--- config.mk ---
export PLATFORM = ihp-sg13g2
export DESIGN_NAME = spi_slave
export DESIGN_NICKNAME = d
export VERILOG_FILES = /design/src/rtl/spi_pkg.sv /design/src/rtl/spi_shift_rx.sv /design/src/rtl/spi_slave.sv
export SDC_FILE = /design/constraint.sdc
export NUM_CORES = 1
export LEC_CHECK = 0
export BUFFER_PORTS_ARGS = -buffer_cell sg13g2_buf_2
export CAP_MARGIN = 30
export CORE_MARGIN = 25
export CORE_UTILIZATION = 58
export CTS_BUF_LIST = sg13g2_buf_8
export CTS_CLUSTER_DIAMETER = 30
export DETAILED_ROUTE_END_ITERATION = 10
export GPL_TIMING_DRIVEN = 0
export HOLD_SLACK_MARGIN = 0.06
export PLACE_DENSITY = 0.86
export REMOVE_ABC_BUFFERS = 1
export SLEW_MARGIN = 20
export SYNTH_ARGS = -nofsm -noshare
export SYNTH_HDL_FRONTEND = slang
export SYNTH_SLANG_ARGS = --single-unit
--- constraint.sdc ---
create_clock -name clk -period 1.5 [get_ports clk]
set_input_delay 0.15 -clock clk [delete_from_list [all_inputs] [get_ports clk]]
set_output_delay 0.15 -clock clk [all_outputs]
set_load 0.01 [all_outputs]
--- src/rtl/spi_pkg.sv ---
// spi_pkg: shared state/command types and width defaults for the SPI slave.
package spi_pkg;

    localparam int unsigned FRAME_W_DEF = 10;
    localparam int unsigned TX_W_DEF    = 8;

    typedef enum logic [2:0] {
        IDLE,
        CHK_CMD,
        WRITE,
        READ_ADD,
        READ_DATA
    } spi_state_e;

    typedef enum logic [1:0] {
        WR_ADDR = 2'b00,
        WR_DATA = 2'b01,
        RD_ADDR = 2'b10,
        RD_DATA = 2'b11
    } spi_cmd_e;

    function automatic logic is_rx_state(input spi_state_e s);
        return (s == WRITE) || (s == READ_ADD) || (s == READ_DATA);
    endfunction

endpackage

--- src/rtl/spi_shift_rx.sv ---
// spi_shift_rx: MOSI serial-to-parallel register with bit counter.
// Captures FRAME_W bits MSB first, then presents the frame on rx_data with
// a one-cycle rx_valid strobe. rx_data holds until the next completed frame.
module spi_shift_rx
    import spi_pkg::*;
#(
    parameter int unsigned FRAME_W = FRAME_W_DEF
) (
    input  logic               clk,
    input  logic               rst_n,
    input  logic               clr,
    input  logic               shift_en,
    input  logic               bit_in,
    output logic               last_bit,
    output logic               frame_done,
    output logic [FRAME_W-1:0] rx_data,
    output logic               rx_valid
);

    localparam int unsigned CNT_W = $clog2(FRAME_W + 1);

    logic [CNT_W-1:0]   bit_cnt;
    logic [FRAME_W-2:0] shreg;

    assign last_bit   = (bit_cnt == CNT_W'(FRAME_W - 1));
    assign frame_done = (bit_cnt == CNT_W'(FRAME_W));

    // Shift in one bit per enabled cycle; publish the frame on its last bit.
    always_ff @(posedge clk or negedge rst_n) begin
        if (!rst_n) begin
            bit_cnt  <= '0;
            shreg    <= '0;
            rx_data  <= '0;
            rx_valid <= 1'b0;
        end else begin
            rx_valid <= 1'b0;
            if (clr) begin
                bit_cnt <= '0;
            end else if (shift_en && !frame_done) begin
                shreg   <= {shreg[FRAME_W-3:0], bit_in};
                bit_cnt <= bit_cnt + CNT_W'(1);
                if (last_bit) begin
                    rx_data  <= {shreg, bit_in};
                    rx_valid <= 1'b1;
                end
            end
        end
    end

endmodule

--- src/rtl/spi_slave.sv ---
// spi_slave: clk-sampled SPI slave front end for a single-port RAM.
// Decodes {cmd, payload} frames from MOSI and, for a read-data frame,
// serializes the RAM reply onto MISO.
// Optional feature: define SPI_FRAME_ERR_EN to add the frame_err output.
module spi_slave
    import spi_pkg::*;
#(
    parameter int unsigned FRAME_W = FRAME_W_DEF,
    parameter int unsigned TX_W    = TX_W_DEF
) (
    input  logic               clk,
    input  logic               rst_n,
    input  logic               SS_n,
    input  logic               MOSI,
    output logic               MISO,
    output logic [FRAME_W-1:0] rx_data,
    output logic               rx_valid,
`ifdef SPI_FRAME_ERR_EN
    output logic               frame_err,
`endif
    input  logic [TX_W-1:0]    tx_data,
    input  logic               tx_valid
);

    localparam int unsigned TXC_W = $clog2(TX_W + 1);

    spi_state_e       state;
    spi_state_e       state_nx;
    logic             rd_addr_flag;
    logic             shift_en;
    logic             last_bit;
    logic             frame_done;
    logic             tx_busy;
    logic             tx_done;
    logic [TXC_W-1:0] tx_cnt;
    logic [TX_W-1:0]  tx_latch;
    logic             tx_load;
    logic             tx_step;
    logic             reply_done;
    logic             set_flag;

    spi_shift_rx #(
        .FRAME_W (FRAME_W)
    ) u_shift_rx (
        .clk        (clk),
        .rst_n      (rst_n),
        .clr        (state == IDLE),
        .shift_en   (shift_en),
        .bit_in     (MOSI),
        .last_bit   (last_bit),
        .frame_done (frame_done),
        .rx_data    (rx_data),
        .rx_valid   (rx_valid)
    );

    // State register.
    always_ff @(posedge clk or negedge rst_n) begin
        if (!rst_n) begin
            state <= IDLE;
        end else begin
            state <= state_nx;
        end
    end

    // Next-state and per-cycle control decode.
    always_comb begin
        state_nx   = state;
        shift_en   = 1'b0;
        tx_load    = 1'b0;
        tx_step    = 1'b0;
        reply_done = 1'b0;
        set_flag   = 1'b0;
        case (state)
            IDLE: begin
                if (!SS_n) begin
                    state_nx = CHK_CMD;
                end
            end
            CHK_CMD: begin
                if (SS_n) begin
                    state_nx = IDLE;
                end else begin
                    shift_en = 1'b1;
                    if (!MOSI) begin
                        state_nx = WRITE;
                    end else if (rd_addr_flag) begin
                        state_nx = READ_DATA;
                    end else begin
                        state_nx = READ_ADD;
                    end
                end
            end
            WRITE, READ_ADD, READ_DATA: begin
                if (!frame_done) begin
                    // bit 0 is still taken when SS_n rises on its own cycle
                    shift_en = !SS_n || last_bit;
                    set_flag = last_bit && (state == READ_ADD);
                end else if (state == READ_DATA && !tx_done) begin
                    if (!tx_busy) begin
                        tx_load = tx_valid;
                    end else if (tx_cnt != '0) begin
                        tx_step = 1'b1;
                    end else begin
                        reply_done = 1'b1;
                    end
                end
                if (SS_n) begin
                    state_nx = IDLE;
                end
            end
            default: state_nx = IDLE;
        endcase
    end

    // Read-address flag and MISO reply serializer.
    always_ff @(posedge clk or negedge rst_n) begin
        if (!rst_n) begin
            rd_addr_flag <= 1'b0;
            MISO         <= 1'b0;
            tx_busy      <= 1'b0;
            tx_done      <= 1'b0;
            tx_cnt       <= '0;
            tx_latch     <= '0;
        end else begin
            if (set_flag) begin
                rd_addr_flag <= 1'b1;
            end else if (reply_done) begin
                rd_addr_flag <= 1'b0;
            end

            if (state_nx == IDLE) begin
                MISO    <= 1'b0;
                tx_busy <= 1'b0;
                tx_done <= 1'b0;
                tx_cnt  <= '0;
            end else if (tx_load) begin
                // MSB goes out straight away; the rest queue up in the latch
                MISO     <= tx_data[TX_W-1];
                tx_latch <= {tx_data[TX_W-2:0], 1'b0};
                tx_cnt   <= TXC_W'(TX_W - 1);
                tx_busy  <= 1'b1;
            end else if (tx_step) begin
                MISO     <= tx_latch[TX_W-1];
                tx_latch <= {tx_latch[TX_W-2:0], 1'b0};
                tx_cnt   <= tx_cnt - TXC_W'(1);
            end else if (reply_done) begin
                MISO    <= 1'b0;
                tx_busy <= 1'b0;
                tx_done <= 1'b1;
            end
        end
    end

`ifdef SPI_FRAME_ERR_EN
    logic mid_xfer;

    assign mid_xfer = (state == CHK_CMD)
                   || (is_rx_state(state) && !frame_done && !last_bit)
                   || ((state == READ_DATA) && frame_done && !tx_done && !reply_done);

    // Pulse when SS_n releases before the frame or its reply has finished.
    always_ff @(posedge clk or negedge rst_n) begin
        if (!rst_n) begin
            frame_err <= 1'b0;
        end else begin
            frame_err <= SS_n && mid_xfer;
        end
    end
`endif

endmodule

==> flow_summary.yaml, run 1 <==
outcome:
  outcome: "complete, no violations"
detailed_routing:
  drt_iter0_markers: 102
  wl_mm: 5.99
  vias_per_cell: 6.62
  route.metal3.wl_mm: 2.39
  highest_layer: "Metal5"
  ant_nets: 0
  drt-pass1-iter-count: 4
  wl_per_cell_microns: 28.1
  via_count: 1409
  drt-metal2-wl_mm: 3.29
  route.detailed.drc: 0
  wl_metal4_microns: 293
power_and_ir_drop:
  powerDensity_mw_per_mm2: 652
  p_int_mw: 2.23
  p_leak_nw: 142
  clkPwrFrac_pct: 27.7
  netSwitchingPower_mw: 0.410
  pwr-share-comb_pct: 6.3
  swShare_pct: 15.5
  p_seq_share_pct: 66.0
  peakVddDrop_mv: 2.51
  p_total_mw: 2.64
sta:
  rsz0062_at_grt: "false"
  tightest_slew_ps: 232
  finalSetupTns_ps: 0
  drv_slew: 0
  finalSetupViolCount: 0
  hold_viol: 0
  drv_fanout: 0
  hold_slack_ps: 156
  period_share_pct: 89.2
  fmax_mhz: 748
  fin_crit_ps: 1340
  fin_ws_ps: 162
  skew_ps: 1.82
  slew_headroom_pct: 90.7
yosys:
  synth_top_cell_by_area: "dfrbpq_1"
  ys_warn_count: 1
  synth_ff_type: "dfrbpq_1"
  seq_area_frac_synth_pct: 58.1
  synth_commonest_cells: "dfrbpq_1, mux2_1, a21oi_1, nor2_1, nor3_1"
  syn_area_sq_mm: 0.00354
  postSynthCellCount: 165
  ys_types: 27
  ys_top_cells_by_area: "dfrbpq_1, mux2_1, a21oi_1, nor3_1, nor4_2"
  yosys.area.top_type_share_pct: 58.1
  ys_ff_latch: 42
  synth.avg_cell_area_sq_um: 21.5
  yosysMostFrequentCell: "dfrbpq_1"
cts:
  cts_root_buf: "buf_8"
  cts_buffer_depth: 2
  clk_pin_slew_ps: 30
  ctsResizeCount: 0
  cts_sinks: 42
  clk_latency_ps: 170
  htree_levels: 3
  numCtsBuffers: 9
  tritoncts: "built"
setup_path:
  worstPathCellList: "or2_1 > a22oi_1 > nand2_1 > buf_1 > mux2_1"
  crit_buf_inv: 1
  critPathCaptureType: "flop"
  worstPathMaxFanout: 8
  start_kind: "flop"
  worst_ep_required_time_ps: 1550
  r2r_slack_ps: 160
  critPathMaxStageDelay_ps: 240
  crit_family: "simple AND/OR/NAND/NOR gates"
  slowest_stage: "dfrbpq_1"
  path_class: "flop to flop"
  arrival_ps: 1390
floorplanning:
  die_h_microns: 128
  die_w_microns: 128
  ioPinCount: 25
  rows: 20
  die_area_sq_mm: 0.0164
  core_area_sq_mm: 0.00584
  nWellTaps: 0
  start_util_pct: 60.7
layout:
  nets: 222
  area_growth_pct: 14.2
  antenna_cells: 0
  drive_gt1_share_pct: 17.8
min_path:
  hold_class: "primary input to flop"
place:
  hpwl_mm: 4.53
  io_buffers: 24
  post-place-ws_ps: 43.5
  gp_congestion: 0.502
grt:
  grt_pass1_vias: 1412
  grt_util_all_layers_pct: 5.26
  grt_max_degree: 9
  gr-total-overflow: 0
  antenna_found_initial: 0
  grt_pass1_wl_mm: 9.22
flow_run:
  drv_cap: 0
[sequential cells by signal, summed over array words and instances (netlist names)]
signal / count
MISO: 1
rd_addr_flag: 1
u_shift_rx.shreg: 9
tx_done: 1
tx_latch: 7
u_shift_rx.rx_valid: 1
state: 3
u_shift_rx.bit_cnt: 4
u_shift_rx.rx_data: 10
tx_busy: 1
tx_cnt: 4
[power by group through the flow]
stage | sequential [mW] | clock [mW] | combinational [mW]
5_1_grt | 1.75 | 0.788 | 0.181
6_report | 1.74 | 0.730 | 0.166
4_1_cts | 1.74 | 0.742 | 0.168
3_5_place_dp | 1.75 | 0 | 0.165
2_1_floorplan | 1.73 | 0 | 0.115
3_3_place_gp | 1.75 | 0 | 0.149
[cells in the final DEF (no fill, tap or decap), drive strengths merged]
cell / synthesis / final
or2: 2 / 2
nand3: 5 / 5
nand4: 1 / 1
and4: 2 / 2
o21ai: 6 / 6
xor2: 2 / 2
nor4: 4 / 4
or4: 2 / 2
nand3b: 1 / 1
a21o: 3 / 3
and2: 4 / 4
and3: 2 / 2
a21oi: 11 / 11
nand2: 5 / 5
nor3: 8 / 8
a22oi: 2 / 2
nand2b: 6 / 6
nor2: 8 / 8
mux2: 32 / 32
nor2b: 5 / 5
inv: 6 / 12
buf: 6 / 48
dfrbpq: 42 / 42
[per-stage QoR]
stage          area (sq um)  utilization [%]  std cells
3_3_place_gp           3690             63.1        183
2_1_floorplan          3470                -        159
3_5_place_dp           3790             64.8        197
5_1_grt                4050             69.3        213
4_1_cts                4030             69.0        212
6_report               4050             69.3        213
[repair_timing]
action	4_1_cts	5_1_grt
hold buffers	0	0
setup buffers	0	1
setup endpoints to repair	0	7
[layout make-up]
class / instances / area (sq um)
inverters: 6 / 32.7
multi-input cells: 111 / 1380
clock inverters: 6 / 32.7
fillers: 243 / 1790
flip-flops and latches: 42 / 2060
repair buffers: 39 / 334
clock buffers: 9 / 212
[logic make-up after synthesis]
logic type,share of synthesized area (%)
AOI/OAI and AO/OA,6.04
buffers and inverters,3.02
DFF,58.1
and+or+nand+nor,15.7
muxes,16.4
xor gates and xnor gates,0.819
[per-layer routing]
metal	up-vias	GRT usage, %
Metal1	712	-
Metal2	635	14.4
Metal3	59	7.40
Metal4	3	0.145
Metal5	-	0
[worst paths after layout]
| kind | from | to | cells after the start |
|---|---|---|---|
| min | SS_n | state[1] | 2 |
| min reg2reg | state[2] | state[1] | 1 |
| min in group asynchronous | rst_n | tx_latch[3] | 1 |
| max | state[1] | u_shift_rx.rx_data[0] | 5 |
| max reg2reg | state[1] | u_shift_rx.rx_data[0] | 5 |
| max in group asynchronous | rst_n | u_shift_rx.rx_data[5] | 4 |
Power figures use the tool's default switching activity.
==> inputs of run 2 (changes only) <==
--- a/config.mk
+++ b/config.mk
@@ -7,14 +7,16 @@
 export LEC_CHECK = 0
 export BUFFER_PORTS_ARGS = -buffer_cell sg13g2_buf_2
 export CAP_MARGIN = 30
+export CELL_PAD_IN_SITES_DETAIL_PLACEMENT = 1
+export CELL_PAD_IN_SITES_GLOBAL_PLACEMENT = 1
 export CORE_MARGIN = 25
-export CORE_UTILIZATION = 58
+export CORE_UTILIZATION = 49
 export CTS_BUF_LIST = sg13g2_buf_8
 export CTS_CLUSTER_DIAMETER = 30
 export DETAILED_ROUTE_END_ITERATION = 10
 export GPL_TIMING_DRIVEN = 0
 export HOLD_SLACK_MARGIN = 0.06
-export PLACE_DENSITY = 0.86
+export PLACE_DENSITY = 0.87
 export REMOVE_ABC_BUFFERS = 1
 export SLEW_MARGIN = 20
 export SYNTH_ARGS = -nofsm -noshare
==> flow_summary.yaml, run 2 (synthesized netlist as in run 1, its figures left out) <==
cts:
  htree_levels: 3
  tritoncts: "built"
  cts_sinks: 42
  cts_buffer_depth: 2
  numCtsBuffers: 9
  clk_pin_slew_ps: 30
  clk_latency_ps: 170
  cts_root_buf: "buf_8"
  ctsResizeCount: 0
power_and_ir_drop:
  powerDensity_mw_per_mm2: 656
  peakVddDrop_mv: 3.11
  p_leak_nw: 187
place:
  gp_congestion: 0.481
  hpwl_mm: 4.86
  io_buffers: 24
  place_area_sq_mm: 0.00379
  post-place-ws_ps: 64.7
outcome:
  outcome: "complete, no violations"
layout:
  top_register: "u_shift_rx.rx_data"
  multi_input_area_sq_mm: 0.00138
  seq_area_sq_mm: 0.00206
  reg_top3: "u_shift_rx.rx_data x10, u_shift_rx.shreg x9, tx_latch x7"
  nets: 222
  drive_gt1_share_pct: 17.8
  num-fill-cells: 445
  final_cell_mix: "dfrbpq_1, mux2_1, buf_2"
  design_area_sq_mm: 0.00405
  antenna_cells: 0
  area_growth_pct: 14.2
  largest_reg_flops: 10
  final_common_cell: "dfrbpq_1"
sta:
  fin_ws_ps: 172
  drv_fanout: 0
  hold_slack_ps: 145
  rsz0062_at_grt: "false"
  tightest_slew_ps: 239
  hold_viol: 0
  fin_crit_ps: 1330
  finalSetupViolCount: 0
  period_share_pct: 88.5
  slew_headroom_pct: 90.5
  fmax_mhz: 753
  finalSetupTns_ps: 0
  drv_slew: 0
  skew_ps: 2.54
floorplanning:
  ioPinCount: 25
  die_area_sq_mm: 0.0182
  die_h_microns: 135
  start_util_pct: 50.4
  core_area_sq_mm: 0.00703
  nWellTaps: 0
  rows: 22
  die_w_microns: 135
flow_run:
  drv_cap: 0
setup_path:
  critPathMaxStageDelay_ps: 240
  arrival_ps: 1380
  start_kind: "flop"
  path_class: "flop to flop"
  worstPathCellList: "or2_1 > a22oi_1 > nand3_1 > buf_1 > mux2_1"
  worstPathMaxFanout: 8
  worst_ep_required_time_ps: 1550
  critPathCaptureType: "flop"
  slowest_stage: "buf_1"
detailed_routing:
  vias_per_cell: 6.69
  drt_iter0_markers: 126
  ant_nets: 0
  drt-metal2-wl_mm: 3.69
  wl_metal4_microns: 218
  route.detailed.drc: 0
  via_count: 1424
  wl_mm: 6.36
  route.metal3.wl_mm: 2.45
  drt-pass1-iter-count: 4
  wl_per_cell_microns: 29.8
grt:
  grt_pass1_vias: 1530
  grt_util_all_layers_pct: 5.08
  gr-total-overflow: 0
  grt_max_degree: 9
  antenna_found_initial: 0
  grt_pass1_wl_mm: 10.1
min_path:
  hold_class: "primary input to flop"
run 2: cell counts in the layout (fill, tap and decap cells not counted):
No cell type changed its count.
run 2: worst paths after layout:
kind                                 from               endpoint  slack, ps  cells after the start
worst max-delay path             state[1]  u_shift_rx.bit_cnt[0]        170                      5
worst min-delay path                 SS_n               state[2]        150                      2
worst max register to register   state[1]  u_shift_rx.bit_cnt[0]        170                      5
worst min register to register  tx_cnt[3]              tx_cnt[3]        300                      2
max in group asynchronous           rst_n              tx_cnt[1]        760                      3
min in group asynchronous           rst_n            tx_latch[2]        180                      1
run 2: final cells by class:
| class | instances | area share, % |
|---|---|---|
| Sequential cell | 42 | 50.8 |
| Multi-Input combinational cell | 111 | 34.1 |
| Timing Repair Buffer | 39 | 8.25 |
| Clock buffer | 9 | 5.24 |
| Clock inverter | 6 | 0.807 |
| Inverter | 6 | 0.807 |
run 2: metrics by stage:
stage | power (mW) | cells | utilization, %
after global routing | 2.75 | 213 | 57.6
final | 2.65 | 213 | 57.6
after detailed placement | 1.92 | 197 | 53.9
after floorplan | 1.85 | 159 | -
after CTS | 2.67 | 212 | 57.4
after global placement | 1.90 | 183 | 52.5
run 2: metal layers:
layer	track usage [%]	part of all wire [%]
Metal2	14.0	58
Metal3	6.75	39
Metal4	0.514	3.4
Metal5	0	0
run 2: repair_timing:
action / CTS / global route
endpoints found under the setup margin: 0 / 7
setup buffers: 0 / 1
hold buffers: 0 / 0
run 2: worst max-delay path, delay by kind of cell (launching register included):
kind / cells / cell delay, ps
mux: 1 / 180
compound gates: 1 / 170
simple gates: 2 / 390
flops: 1 / 230
buf+inv: 1 / 240
run 2: report_power, final:
group | internal [mW] | switching, mW
Clock | 0.452 | 0.296
Sequential | 1.68 | 0.0600
Combinational | 0.0959 | 0.0696
Total | 2.23 | 0.425
==> inputs of run 3 (changes only) <==
--- a/config.mk
+++ b/config.mk
@@ -5,7 +5,7 @@
 export SDC_FILE = /design/constraint.sdc
 export NUM_CORES = 1
 export LEC_CHECK = 0
-export BUFFER_PORTS_ARGS = -buffer_cell sg13g2_buf_2
+export BUFFER_PORTS_ARGS = -buffer_cell sg13g2_buf_4
 export CAP_MARGIN = 30
 export CELL_PAD_IN_SITES_DETAIL_PLACEMENT = 1
 export CELL_PAD_IN_SITES_GLOBAL_PLACEMENT = 1
==> flow_summary.yaml, run 3 (synthesized netlist as in run 1, its figures left out) <==
grt:
  grt_max_degree: 9
  grt_util_all_layers_pct: 5.21
  grt_pass1_wl_mm: 10.2
  grt_pass1_vias: 1492
  gr-total-overflow: 0
  antenna_found_initial: 0
cts:
  ctsResizeCount: 0
  postCtsSetupRepairBufs: 0
  cts_buffer_depth: 2
  cts_root_buf: "buf_8"
  numCtsBuffers: 9
  cts_sinks: 42
  clk_pin_slew_ps: 30
  clk_latency_ps: 170
  tritoncts: "built"
  htree_levels: 3
  cts_hold_buffers: 0
detailed_routing:
  via_count: 1410
  wl_metal4_microns: 181
  vias_per_cell: 6.62
  wl_mm: 6.67
  route.detailed.drc: 0
  drt_iter0_markers: 139
  ant_nets: 0
  route.metal3.wl_mm: 2.53
  drt-pass1-iter-count: 4
  wl_per_cell_microns: 31.3
  drt-metal2-wl_mm: 3.96
  highest_layer: "Metal5"
setup_path:
  critPathCaptureType: "flop"
  worst_ep_required_time_ps: 1550
  arrival_ps: 1440
  path_class: "flop to flop"
  start_kind: "flop"
  worstPathMaxFanout: 8
place:
  io_buffers: 24
  dp_cells: 197
  place_area_sq_mm: 0.00392
  gp_congestion: 0.491
  hpwl_mm: 4.97
floorplanning:
  die_h_microns: 135
  die_area_sq_mm: 0.0182
  core_area_sq_mm: 0.00703
  nWellTaps: 0
  rows: 22
  start_util_pct: 50.4
  ioPinCount: 25
  die_w_microns: 135
power_and_ir_drop:
  swShare_pct: 16.2
  netSwitchingPower_mw: 0.432
  pwr-share-comb_pct: 6.7
  p_int_mw: 2.24
  clkPwrFrac_pct: 28.0
  peakVddDrop_mv: 2.79
  powerDensity_mw_per_mm2: 639
  p_leak_nw: 185
  p_seq_share_pct: 65.4
layout:
  top_register: "u_shift_rx.rx_data"
  largest_reg_flops: 10
  final_util_pct: 59.5
  reg_top3: "u_shift_rx.rx_data x10, u_shift_rx.shreg x9, tx_latch x7"
  antenna_cells: 0
  final_cell_mix: "dfrbpq_1, mux2_1, buf_4"
  final_common_cell: "dfrbpq_1"
  instances_no_fill: 213
  nets: 222
  design_area_sq_mm: 0.00418
  drive_gt1_share_pct: 17.8
  area_growth_pct: 17.9
sta:
  finalSetupViolCount: 0
  fmax_mhz: 720
  period_share_pct: 92.6
  skew_ps: 2.68
  drv_slew: 0
  slew_headroom_pct: 88.9
  drv_fanout: 0
  hold_slack_ps: 143
  rsz0062_at_grt: "false"
  fin_crit_ps: 1390
  tightest_slew_ps: 279
  hold_viol: 0
  finalSetupTns_ps: 0
outcome:
  outcome: "complete, no violations"
min_path:
  hold_class: "primary input to flop"
flow_run:
  drv_cap: 0
-- run 3: layout make-up --
cell class / instances / area (sq um)
Fill cell: 429 / 2850
Sequential cell: 42 / 2060
Clock inverter: 6 / 32.7
Timing Repair Buffer: 39 / 464
Multi-Input combinational cell: 111 / 1380
Inverter: 6 / 32.7
Clock buffer: 9 / 212
-- run 3: through the flow --
stage | setup WS, ps | total power, mW
finish | 111 | 2.67
global route | 33.4 | 2.75
CTS | 9.66 | 2.68
detailed placement | 28.9 | 1.93
global placement | -58.9 | 1.90
floorplan | 160 | 1.85
-- run 3: routing by layer --
metal   track usage (%)  vias up
Metal4            0.103        2
Metal1                -      714
Metal2             14.8      658
Metal5                0        -
Metal3             6.91       36
-- run 3: power by group through the flow --
| stage | clock network [mW] | logic [mW] | registers (mW) |
|---|---|---|---|
| detailed placement | 0 | 0.173 | 1.76 |
| global route | 0.803 | 0.194 | 1.76 |
| finish | 0.746 | 0.178 | 1.74 |
| global placement | 0 | 0.158 | 1.75 |
| CTS | 0.758 | 0.179 | 1.75 |
| floorplan | 0 | 0.115 | 1.73 |
-- run 3: final timing paths --
path | startpoint | cells after the start | slack (ps) | to
worst max-delay path | state[1] | 5 | 110 | u_shift_rx.shreg[0]
worst min-delay path | SS_n | 2 | 140 | state[0]
worst max register to register | state[1] | 5 | 110 | u_shift_rx.shreg[0]
worst min register to register | tx_cnt[3] | 2 | 300 | tx_cnt[3]
max in group asynchronous | rst_n | 4 | 580 | u_shift_rx.rx_data[8]
min in group asynchronous | rst_n | 1 | 160 | u_shift_rx.shreg[1]
-- run 3: worst max-delay path, cell delays in order, from the launching register on --
cell	delay, ps
dfrbpq_1	240
or2_1	180
a22oi_1	160
nand3_1	230
buf_1	270
mux2_1	190
